**src/rtl/mod_148_4_6_plca_status.sv**
```systemverilog
// mod_148_4_6_plca_status
//   PLCA status function for one PHY. BEACON indications from the PLCA control path
//   drive a four-state machine (DISABLED / INACTIVE / ACTIVE / HYSTERESIS). The machine
//   reports plca_status to the PLS/RS. A bit-time-counting plca_status_timer ages the
//   link out when no BEACON is seen.
//
// Parameters
//   TIMER_BITS  plca_status_timer duration in bit times
//   CNT_W       timer counter width, 2**CNT_W > TIMER_BITS
//
// Ports
//   clk_i                     system clock
//   reset_i                   asynchronous active-high reset
//   bit_tick_i                one-cycle strobe per bit time; the timer advances only on it
//   plca_en_i                 PLCA enable (aPLCAAdminState)
//   local_node_id_i           local node ID, 0 = coordinator
//   tx_beacon_i               pulse: this node sent a BEACON
//   rx_beacon_i               pulse: a BEACON was received
//   plca_status_o             1 = OK, 0 = FAIL (registered)
//   plca_status_timer_done_o  one-cycle pulse on timer expiry
//   plca_state_o              0 DISABLED, 1 INACTIVE, 2 ACTIVE, 3 HYSTERESIS (registered)
//   plca_fail_count_o         saturating count of HYSTERESIS -> INACTIVE transitions
//                             (present only when PLCA_STATUS_FAILCNT_EN is defined)
module mod_148_4_6_plca_status #(
    parameter int unsigned TIMER_BITS = 130090,
    parameter int unsigned CNT_W      = 18
) (
    input  logic       clk_i,
    input  logic       reset_i,
    input  logic       bit_tick_i,
    input  logic       plca_en_i,
    input  logic [7:0] local_node_id_i,
    input  logic       tx_beacon_i,
    input  logic       rx_beacon_i,
    output logic       plca_status_o,
    output logic       plca_status_timer_done_o,
`ifdef PLCA_STATUS_FAILCNT_EN
    output logic [15:0] plca_fail_count_o,
`endif
    output logic [1:0] plca_state_o
);

    typedef enum logic [1:0] {
        StDisabled   = 2'd0,
        StInactive   = 2'd1,
        StActive     = 2'd2,
        StHysteresis = 2'd3
    } state_e;

    localparam logic [CNT_W-1:0] CntLast = CNT_W'(TIMER_BITS - 1);

    state_e           state_q, state_d;
    logic             status_q, status_d;
    logic             run_q, run_d;
    logic [CNT_W-1:0] cnt_q, cnt_d;
    logic             beacon;
    logic             timer_done;

    // Coordinator watches its own transmitted BEACON, followers the received one.
    assign beacon     = (local_node_id_i == 8'd0) ? tx_beacon_i : rx_beacon_i;
    assign timer_done = run_q && bit_tick_i && (cnt_q == CntLast);

    always_comb begin
        state_d = state_q;
        run_d   = run_q;
        cnt_d   = cnt_q;
        if (run_q && bit_tick_i) begin
            cnt_d = timer_done ? '0 : cnt_q + CNT_W'(1);
        end
        if (!plca_en_i) begin
            state_d = StDisabled;
            run_d   = 1'b0;
            cnt_d   = '0;
        end else begin
            unique case (state_q)
                StDisabled: begin
                    state_d = StInactive;
                end
                StInactive: begin
                    if (beacon) begin
                        state_d = StActive;
                        run_d   = 1'b1;
                        cnt_d   = '0;
                    end
                end
                StActive: begin
                    // Beacon takes priority over a coincident expiry.
                    if (beacon) begin
                        cnt_d = '0;
                    end else if (timer_done) begin
                        state_d = StHysteresis;
                        cnt_d   = '0;
                    end
                end
                StHysteresis: begin
                    if (beacon) begin
                        state_d = StActive;
                        cnt_d   = '0;
                    end else if (timer_done) begin
                        state_d = StInactive;
                        run_d   = 1'b0;
                        cnt_d   = '0;
                    end
                end
                default: state_d = StDisabled;
            endcase
        end
        status_d = (state_d == StActive) || (state_d == StHysteresis);
    end

    always_ff @(posedge clk_i or posedge reset_i) begin
        if (reset_i) begin
            state_q  <= StDisabled;
            status_q <= 1'b0;
            run_q    <= 1'b0;
            cnt_q    <= '0;
        end else begin
            state_q  <= state_d;
            status_q <= status_d;
            run_q    <= run_d;
            cnt_q    <= cnt_d;
        end
    end

    assign plca_status_o            = status_q;
    assign plca_state_o             = state_q;
    assign plca_status_timer_done_o = timer_done;

`ifdef PLCA_STATUS_FAILCNT_EN
    logic [15:0] fail_cnt_q, fail_cnt_d;

    // Survives !plca_en; only reset clears it.
    always_comb begin
        fail_cnt_d = fail_cnt_q;
        if ((state_q == StHysteresis) && (state_d == StInactive) && (fail_cnt_q != 16'hFFFF)) begin
            fail_cnt_d = fail_cnt_q + 16'd1;
        end
    end

    always_ff @(posedge clk_i or posedge reset_i) begin
        if (reset_i) begin
            fail_cnt_q <= 16'd0;
        end else begin
            fail_cnt_q <= fail_cnt_d;
        end
    end

    assign plca_fail_count_o = fail_cnt_q;
`endif

endmodule

```
**config.mk**
```make
export PLATFORM = asap7
export DESIGN_NAME = mod_148_4_6_plca_status
export DESIGN_NICKNAME = d
export VERILOG_FILES = /design/src/rtl/mod_148_4_6_plca_status.sv
export SDC_FILE = /design/constraint.sdc
export NUM_CORES = 1
export LEC_CHECK = 0
export ABC_AREA = 0
export ABC_CLOCK_PERIOD_IN_PS = 500
export BUFFER_PORTS_ARGS = -buffer_cell BUFx2_ASAP7_75t_R
export CORE_UTILIZATION = 61
export CORNER = TC
export DETAILED_ROUTE_END_ITERATION = 12
export PLACE_DENSITY_LB_ADDON = 0.25
export REMOVE_ABC_BUFFERS = 1
export SLEW_MARGIN = 20
export SYNTH_ARGS = -nofsm -noshare
export SYNTH_HDL_FRONTEND = slang
export SYNTH_SLANG_ARGS = --single-unit
```
**constraint.sdc**
```tcl
# times in ps, capacitances in fF
create_clock -name clk_i -period 500 [get_ports clk_i]
set_clock_uncertainty 5 [all_clocks]
set_input_delay 50 -clock clk_i [delete_from_list [all_inputs] [get_ports clk_i]]
set_output_delay 50 -clock clk_i [all_outputs]
set_load 3 [all_outputs]
```
=== Word-level counts from Yosys, hierarchy flattened ===
Cells that the tools add are included.
Widths: inputs -> output; s select.

* Output and inout bits: 4
* Word-level logic and storage cells: 42
* Flip-flop bits (word level): 22

* Equality and inequality tests: 10
* Add/sub/neg operators: 1
* Mux-type cells: 20
* Reductions and logical operators: 7

{| class="wikitable"
|+ Operator list
! kind !! count
|-
| $mux 18 || 6
|-
| $pmux 18 s2 || 1
|-
| $add 18x1->18 const B || 1
|-
| $eq 18x17->1 const B || 1
|-
| $mux 2 || 6
|-
| $ne 3x3->1 const B || 3
|-
| $eq 2x2->1 const B || 4
|-
| $logic_not 8->1 || 1
|-
| $pmux 2 s4 || 1
|-
| $mux 1 || 5
|-
| $reduce_and 4->1 || 1
|-
| $ne 3x1->1 const B || 1
|-
| $eq 2x1->1 const B || 1
|-
| $logic_and 1x1->1 || 2
|-
| $logic_not 2->1 || 1
|-
| $pmux 1 s2 || 1
|-
| $reduce_or 2->1 || 1
|-
| $logic_or 1x1->1 || 1
|}

=== Logic depth before layout (Yosys ltp) ===
Gate-level depths: netlist (run 1).

* Depth in word-level cells: 8
* Gate-level depth with buffers: 7
* Gate-level depth less buffers: 5

=== Worst setup path after synthesis (run 1) ===
Ideal clock, no wire load.

* Path type: register to register
* From: register cnt_q[1]
* To: register cnt_q[9]
* Arrival time: 280.3 ps
* Stages on the path, launching flop included: 6
* Slack: 196.2 ps
* Cell sequence: DFFASRHQNx1 -> OR3x1 -> OR5x1 -> OR5x1 -> XOR2x2 -> AND2x4

* Cells in the longest elaborated chain, start to end: 8
* Elaborated cells on any way between the ends: 10

{| class="wikitable"
|+ Ends and longest elaborated chain
! item !! line !! RTL
|-
| start, declared || 55 || <nowiki>logic [CNT_W-1:0] cnt_q, cnt_d;</nowiki>
|-
| start signal, assigned || 121 || <nowiki>cnt_q <= cnt_d;</nowiki>
|-
| parallel branches: the longest is 6 deep, another holds $add 18x1->18 || - ||
|-
| $pmux 18 s2 * || 75 || <nowiki>unique case (state_q)</nowiki>
|-
| $mux 18 * || 70 || <nowiki>if (!plca_en_i) begin</nowiki>
|-
| named net cnt_d[9] || 55 ||
|}

Mark *: on every way through the listed nets, which the timed path passes.
A chain may end at the register's enable or synchronous reset.

=== Worst setup path in the final report (run 1) ===
* From: register run_q
* To: output port plca_status_timer_done_o

* Cells in the longest elaborated chain, start to end: 2

{| class="wikitable"
|+ Ends and longest elaborated chain
! item !! line !! RTL
|-
| start, declared || 54 || <nowiki>logic run_q, run_d;</nowiki>
|-
| start signal, assigned || 120 || <nowiki>run_q <= run_d;</nowiki>
|-
| $logic_and 1x1->1 (2 in a row) || 61 || <nowiki>assign timer_done = run_q && bit_tick_i && (cnt_q == CntLast);</nowiki>
|-
| end, declared || 36 || <nowiki>output logic plca_status_timer_done_o,</nowiki>
|}

Every way passes these cells.

==> results of run 1 <==
==> registers in the layout, indices dropped and copies added, names as in the netlist <==
signal	count
plca_state_o	2
cnt_q	18
run_q	1
==> layer usage <==
layer	track usage [%]	vias to the layer above
M7	0	-
M4	2.415	14
M5	2.551	0
M1	-	463
M2	15.73	677
M3	15.00	86
M6	0	0
==> kinds of logic after synthesis <==
family | count (synthesis) | share of synthesized area [%]
simple gates | 63 | 36.83
buf+inv | 12 | 3.691
flops | 21 | 45.81
compound gates | 13 | 8.809
other cells | 1 | 0.2517
xor+xnor | 5 | 4.614
==> layout by cell type, fill, tap and decap left out <==
master,netlist,layout
DFFASRHQNx1,21,21
XOR2x2,4,4
AO21x1,1,1
NOR2x1,3,3
OR5x1,4,4
AND5x1,1,1
AND2x4,1,1
BUFx2,1,21
OR2x2,5,5
OR3x1,8,8
OAI22x1,1,1
NOR3x1,2,2
AND5x2,1,1
INVx1,9,9
NAND2x1,8,8
OR4x1,7,7
AOI21x1,1,1
OA211x2,2,2
AND2x2,6,6
OAI21x1,6,6
NOR3x2,1,1
OA22x2,1,1
AND3x1,14,14
TIEHIx1,1,21
XNOR2x2,1,1
AND4x1,2,2
OA21x2,1,1
==> critical path, delay by kind of cell (launching register included) <==
family / cells / cell delay, ps
AND/OR/NAND/NOR: 2 / 80
buffers and inverters: 2 / 52
flip-flops: 1 / 91
==> power groups by stage <==
stage | registers, W | clock network (W) | logic [W]
2_1_floorplan | 0.0000304 | 0 | 0.00000735
3_3_place_gp | 0.0000305 | 0 | 0.0000104
3_5_place_dp | 0.0000305 | 0 | 0.0000106
4_1_cts | 0.0000295 | 0.0000232 | 0.0000106
5_1_grt | 0.0000295 | 0.0000248 | 0.0000112
6_report | 0.0000295 | 0.0000227 | 0.0000107
==> final cells by class <==
| class | count | area, µm² |
|---|---|---|
| well taps | 38 | 1.108 |
| tie cells | 21 | 0.9185 |
| clock buffers | 4 | 0.2916 |
| multi-input cells | 81 | 8.733 |
| fillers | 138 | 6.503 |
| inverters | 9 | 0.3937 |
| repair buffers | 17 | 1.239 |
| flip-flops and latches | 21 | 7.961 |
==> metrics by stage <==
stage / cell area, µm² / total power [W] / util, % / hold WS, ps / cells
final: 20.65 / 0.00006288 / 76.05 / 14.78 / 191
after global routing: 20.65 / 0.00006555 / 76.05 / 10.12 / 191
after CTS: 20.65 / 0.00006331 / 76.05 / 13.68 / 191
after detailed placement: 20.35 / 0.00004113 / 74.97 / 69.77 / 187
after global placement: 20.35 / 0.00004093 / 74.97 / 68.32 / 187
after floorplan: 18.01 / 0.00003773 / - / 51.78 / 132
==> how the worst max path moves through the flow <==
stage	slack [ps]	endpoint	start
2_1_floorplan	196	cnt_q[9]	cnt_q[1]
3_3_place_gp	191	cnt_q[9]	cnt_q[1]
3_5_place_dp	186	cnt_q[9]	cnt_q[1]
4_1_cts	173	plca_status_timer_done_o	run_q
5_1_grt	160	plca_status_timer_done_o	run_q
6_report	173	plca_status_timer_done_o	run_q
==> key figures, run 1 <==
Finish
  • Antenna cells: 0
  • Layout cell share with drive strength beyond 1: ~29%
  • Layout net count: 168
  • Area growth from synthesis to layout: 18.79%

Yosys
  • Yosys warns: 1
  • Synthesized instance count: 115
  • Synth top cells by count: DFFASRHQNx1, AND3x1, INVx1
  • Avg Cell Area, Syn: roughly 0.15 µm²
  • #FFs+latches synth: 21
  • Post-synthesis async set-or-reset flop share: between 90% and 100%
  • Largest cells by area after synthesis: DFFASRHQNx1, AND3x1, OR4x1
  • Most frequent cell after synthesis: DFFASRHQNx1
  • Syn Std Cell Area: around 17 µm²
  • Cell variety after synth: 28
  • Synth Flop Type: DFFASRHQNx1
  • Seq/Total Area, Yosys: 45.81%
  • Synth top area share: around 46%
  • Area leader, netlist: DFFASRHQNx1

Worst setup path
  • Crit path capture type: output port
  • R2R setup slack: around 180 ps
  • Critical path type: reg -> out
  • Depth of the worst register-to-register path: 5
  • Startpoint types: register
  • Crit-path slowest cell: DFFASRHQNx1
  • Crit path DAT: about 270 ps
  • Critical path's largest stage delay: between 90 and 100 ps
  • Max Fanout on Critical Path: 7
  • Cells along the critical path: INVx1 -> AND3x1 -> AND5x2 -> BUFx2
  • Reg2Reg Launch Point: cnt_q[5]
  • Crit Reg-Reg Endpoint: cnt_q[14]
  • CP Data Required Time: roughly 450 ps

Timing
  • Max-slew violations: 0
  • Setup TNS Final: 0 ps
  • Final setup violation count: 0
  • Tightest Pin Transition: about 180 ps
  • Slew Limit Headroom: 44.83%
  • Final hold violations: 0
  • Tcrit/Tclk final: 65.36%
  • Fin crit period: about 330 ps
  • Fmax: 3060 MHz
  • RSZ-0062 raised after global routing: no
  • Worst setup margin: roughly 170 ps

Floorplanning
  • Die width: ~7.3 µm
  • Initial Utilization: between 60% and 70%
  • Die area: ~54 µm²
  • Num rows: 19
  • Die Ht: between 7 and 8 µm
  • I/O Pins: 18
  • Core area: roughly 27 µm²

Routing
  • Routed wl M4: roughly 32 µm
  • DR iter-0 viols: between 60 and 70
  • WL M3: roughly 150 µm
  • DR WL/cell: between 1.5 and 2 µm
  • Routed WL: 295 µm
  • First drt pass iteration count: 2
  • M2 Routed Length: 97 µm
  • Via count: between 1,000 and 1,500
  • Vias per cell: 6.492
  • DRC Markers: 0
  • Antenna Nets Post-Route: 0
  • Max layer used: M5

Power
  • Pwr dens: between 3000 and 4000 nW/µm²
  • Lkg Pwr: about 13 nW
  • Maximum vdd ir drop: ~2.0 mV
  • Switching power total: about 0.000022 W
  • Sw Share: a little over a third
  • Clock Power Share: 36.1%
  • Reg power frac: a little under half
  • Comb pwr share: between 15 and 20%
  • Internal cell power: roughly 0.000041 W

Job
  • Max_cap viols: 0

GRT
  • First-pass GRT wire length: a little under 500 µm
  • Largest net degree at the start of global routing: 22
  • Global Route Usage Sum: 7.279%
  • Vias in the first global route: about 1,200
  • Aggregate global routing overflow: 0

Clock tree
  • CTS root buf: BUFx2
  • Clk slew on worst S/H paths: ~34 ps
  • Clock sink count: 21
  • Htree depth: 1
  • Post-CTS Resized: 0
  • Post-CTS Setup Bufs: 0
  • CTS Buffer Depth: 2
  • Hold-fix buffers at CTS: 0
  • Clock Latency Late Sink: about 47 ps
  • CTS tree: built
  • Total CTS buffers: 3

Status
  • Status: completed

Placed design
  • Dpl ws: about 190 ps
  • Detailed placement HPWL: about 230 µm
  • Port bufs: 17
  • RePlAce Congestion: between 0.5 and 0.6

Worst hold path
  • Hold Startpoint: plca_en_i
  • Hold Path Sink: plca_state_o[1]
  • Hold Crit Class: in -> reg
  • WHS Path Cells: 2
Note: power is estimated with default switching activity, not from simulation.
==> run 2: changes to the inputs <==
--- a/config.mk
+++ b/config.mk
@@ -6,9 +6,9 @@
 export NUM_CORES = 1
 export LEC_CHECK = 0
 export ABC_AREA = 0
-export ABC_CLOCK_PERIOD_IN_PS = 500
+export ABC_CLOCK_PERIOD_IN_PS = 280
 export BUFFER_PORTS_ARGS = -buffer_cell BUFx2_ASAP7_75t_R
-export CORE_UTILIZATION = 61
+export CORE_UTILIZATION = 51
 export CORNER = TC
 export DETAILED_ROUTE_END_ITERATION = 12
 export PLACE_DENSITY_LB_ADDON = 0.25
==> constraint.sdc (replaced) <==
# times in ps, capacitances in fF
create_clock -name clk_i -period 280 [get_ports clk_i]
set_clock_uncertainty 5 [all_clocks]
set_input_delay 28 -clock clk_i [delete_from_list [all_inputs] [get_ports clk_i]]
set_output_delay 28 -clock clk_i [all_outputs]
set_load 3 [all_outputs]
==> run 2 against run 1 <==
- the flow now finishes with violations (setup timing)
- sequential share of layout area fell by 5.1 points
- register-to-register slack got worse by 190 ps
- total power grew 87%
- final area increased by 15%
- combinational power rose by 130%
- flip-flop and latch count is the same
- utilization shrank 3.5 points
- cell count increased by 17%
- die area is 14% higher
- non-clock buffer count grew 29
- global-route usage is 0.065 points higher
- hold slack worse by 4.8 ps
==> key figures, run 2 (synthesized netlist as in run 1, its figures left out) <==
Power
  • Maximum vdd ir drop: 4.490 mV (+130%)
  • Clock Power Share: 34.7% (-1.4 points)
  • Switching power total: 0.00004143 W (+86%)
  • Pwr dens: 4947 nW/µm² (+62%)
  • Internal cell power: 0.00007611 W (+88%)
  • Sw Share: 35.24% (-0.25 points)
  • Comb pwr share: 21.0% (+4.1 points)
  • Reg power frac: 44.3% (-2.6 points)
  • Design Power: 0.0001176 W (+87%)
  • Lkg Pwr: 19.99 nW (+49%)

Finish
  • Register area: 7.961 µm² (unchanged)
  • Layout net count: 197 (+17%)
  • Biggest register: cnt_q
  • Antenna cells: 0 (unchanged)
  • Area growth from synthesis to layout: 36.75%
  • Layout cell share with drive strength beyond 1: 40.11% (+11 points)
  • Commonest cells after routing, fill and taps aside: BUFx3, BUFx2, DFFASRHQNx1, TIEHIx1, AND3x1
  • Fillcell total: 175 (+27%)
  • Max reg flops: 18 (unchanged)
  • Final Core Density: 72.54% (-3.5 points)
  • Area occupied by multi-input gates: 8.908 µm² (+2.0%)
  • Most common cell after layout, fill and taps aside: BUFx3

Worst setup path
  • Max Fanout on Critical Path: 4 (-3)
  • Crit path DAT: 319 ps (+47 ps)
  • CP endpoint: cnt_q[14]
  • CP Data Required Time: 306 ps (-139 ps)
  • Critical path type: reg -> reg
  • R2R setup slack: -12 ps (-191 ps)
  • Startpoint types: register
  • Crit path capture type: register
  • CP startpoint: cnt_q[10]
  • Depth of the worst register-to-register path: 6 (+1)
  • Reg2Reg Launch Point: cnt_q[10]
  • Crit Reg-Reg Endpoint: cnt_q[14]

GRT
  • Aggregate global routing overflow: 0 (unchanged)
  • First-pass GRT wire length: 569 µm (+17%)
  • Largest net degree at the start of global routing: 22 (unchanged)
  • Vias in the first global route: 1,305 (+12%)
  • Global Route Usage Sum: 7.344% (+0.065 points)

Job
  • Max_cap viols: 0 (unchanged)

Timing
  • Worst setup margin: -12.31 ps (-185.5 ps)
  • Final setup violation count: 5 (+5)
  • Tightest Pin Transition: 172.3 ps (-4.264 ps)
  • Setup TNS Final: -32.70 ps (-32.70 ps)
  • Fin crit period: roughly 290 ps
  • Tcrit/Tclk final: 104.4%
  • Slew Limit Headroom: 46.16% (+1.3 points)
  • Max-slew violations: 0 (unchanged)
  • Final hold violations: 0 (unchanged)
  • RSZ-0062 raised after global routing: yes
  • Fmax: approximately 3400 MHz

Routing
  • Via count: 1,362 (+9.8%)
  • DR WL/cell: 1.513 µm (-2.0%)
  • DRC Markers: 0 (unchanged)
  • Vias per cell: 6.080 (-6.3%)
  • Routed WL: 339 µm (+15%)
  • Routed wl M4: 35 µm (+9.4%)
  • Antenna Nets Post-Route: 0 (unchanged)
  • M2 Routed Length: 119 µm (+23%)
  • DR iter-0 viols: 61 (unchanged)
  • First drt pass iteration count: 2 (unchanged)
  • WL M3: 169 µm (+9.7%)

Floorplanning
  • Num rows: 21 (+2)
  • Core area: 32.76 µm² (+21%)
  • I/O Pins: 18 (unchanged)
  • Die Ht: 7.837 µm (+6.8%)
  • Die area: 61.42 µm² (+14%)
  • Die width: 7.837 µm (+6.8%)
  • Initial Utilization: 53.05% (-11 points)

Clock tree
  • Htree depth: 1 (unchanged)
  • CTS Buffer Depth: 2 (unchanged)
  • Total CTS buffers: 3 (unchanged)
  • CTS tree: built
  • Clk slew on worst S/H paths: 35 ps (about the same)
  • Clock Latency Late Sink: 46 ps (about the same)
  • Clock sink count: 21 (unchanged)
  • CTS root buf: BUFx2

Placed design
  • RePlAce Congestion: 0.4996 (-1.9%)
  • Port bufs: 17 (unchanged)
  • Detailed placement HPWL: 259.6 µm (+13%)

Status
  • Violated checks: setup timing
  • Status: finished, violations left

Worst hold path
  • Hold Crit Class: in -> reg
==> run 2: cell types whose count changed in the layout (fill, tap and decap cells not counted) <==
cell    change
AND2x2      -3
AND2x4      +3
BUFx3      +24
BUFx6f      +5
==> run 2: cell type report <==
type / count / area share, %
well taps: 42 / 5.153
flip-flops and latches: 21 / 33.50
tie cells: 21 / 3.865
repair buffers: 46 / 17.12
multi-input cells: 81 / 37.48
clock buffers: 4 / 1.227
inverters: 9 / 1.656
==> run 2: routing by layer <==
layer	vias to the layer above	GRT usage [%]	share of wire [%]
M2	738	17.08	35
M7	-	0	0
M5	0	2.522	4.7
M6	0	0	0
M4	17	1.944	10
M1	521	-	-
M3	86	14.57	50
==> run 2: what timing repair did <==
action | 4_1_cts | 5_1_grt
setup buffers | 6 | 2
hold buffers | 1 | 0
pin swaps | 10 | 10
gates resized for setup | 4 | 3
endpoints found under the setup margin | 6 | 19
hold endpoints to repair | 1 | 0
gates cloned | 1 | 0
==> run 2: worst min-delay path by stage <==
| stage | start | endpoint | cells after the start | slack (ps) |
|---|---|---|---|---|
| finish | plca_en_i | plca_state_o[1] | 3 | 10 |
| global route | plca_en_i | plca_state_o[1] | 3 | 7 |
| CTS | plca_en_i | plca_state_o[1] | 3 | 7 |
| detailed placement | plca_en_i | plca_state_o[1] | 2 | 50 |
| global placement | plca_en_i | plca_state_o[1] | 2 | 50 |
| floorplan | plca_en_i | plca_state_o[1] | 1 | 30 |
==> run 2: power by group through the flow <==
stage / Combinational (W) / Sequential (W) / Clock, W
floorplan: 0.0000131 / 0.0000542 / 0
global placement: 0.0000203 / 0.0000542 / 0
detailed placement: 0.0000207 / 0.0000543 / 0
CTS: 0.0000243 / 0.0000520 / 0.0000418
global route: 0.0000260 / 0.0000521 / 0.0000434
finish: 0.0000247 / 0.0000521 / 0.0000408
==> run 2: per-stage QoR <==
stage	instance area (µm²)	worst slack [ps]	cells	hold WS [ps]
final	23.77	-12.31	224	9.928
after global routing	23.77	-18.36	224	7.381
after CTS	23.42	-10.12	222	7.119
after detailed placement	22.19	-4.921	210	49.73
after global placement	22.19	0.08707	210	49.92
after floorplan	18.01	-23.94	132	29.78
==> run 2: critical path, stage by stage (launching register included) <==
cell and delay, ps:
DFFASRHQNx1 68, BUFx3 24, OR4x1 38, OR5x1 51
OR3x1 38, XOR2x2 34, AND2x2 19
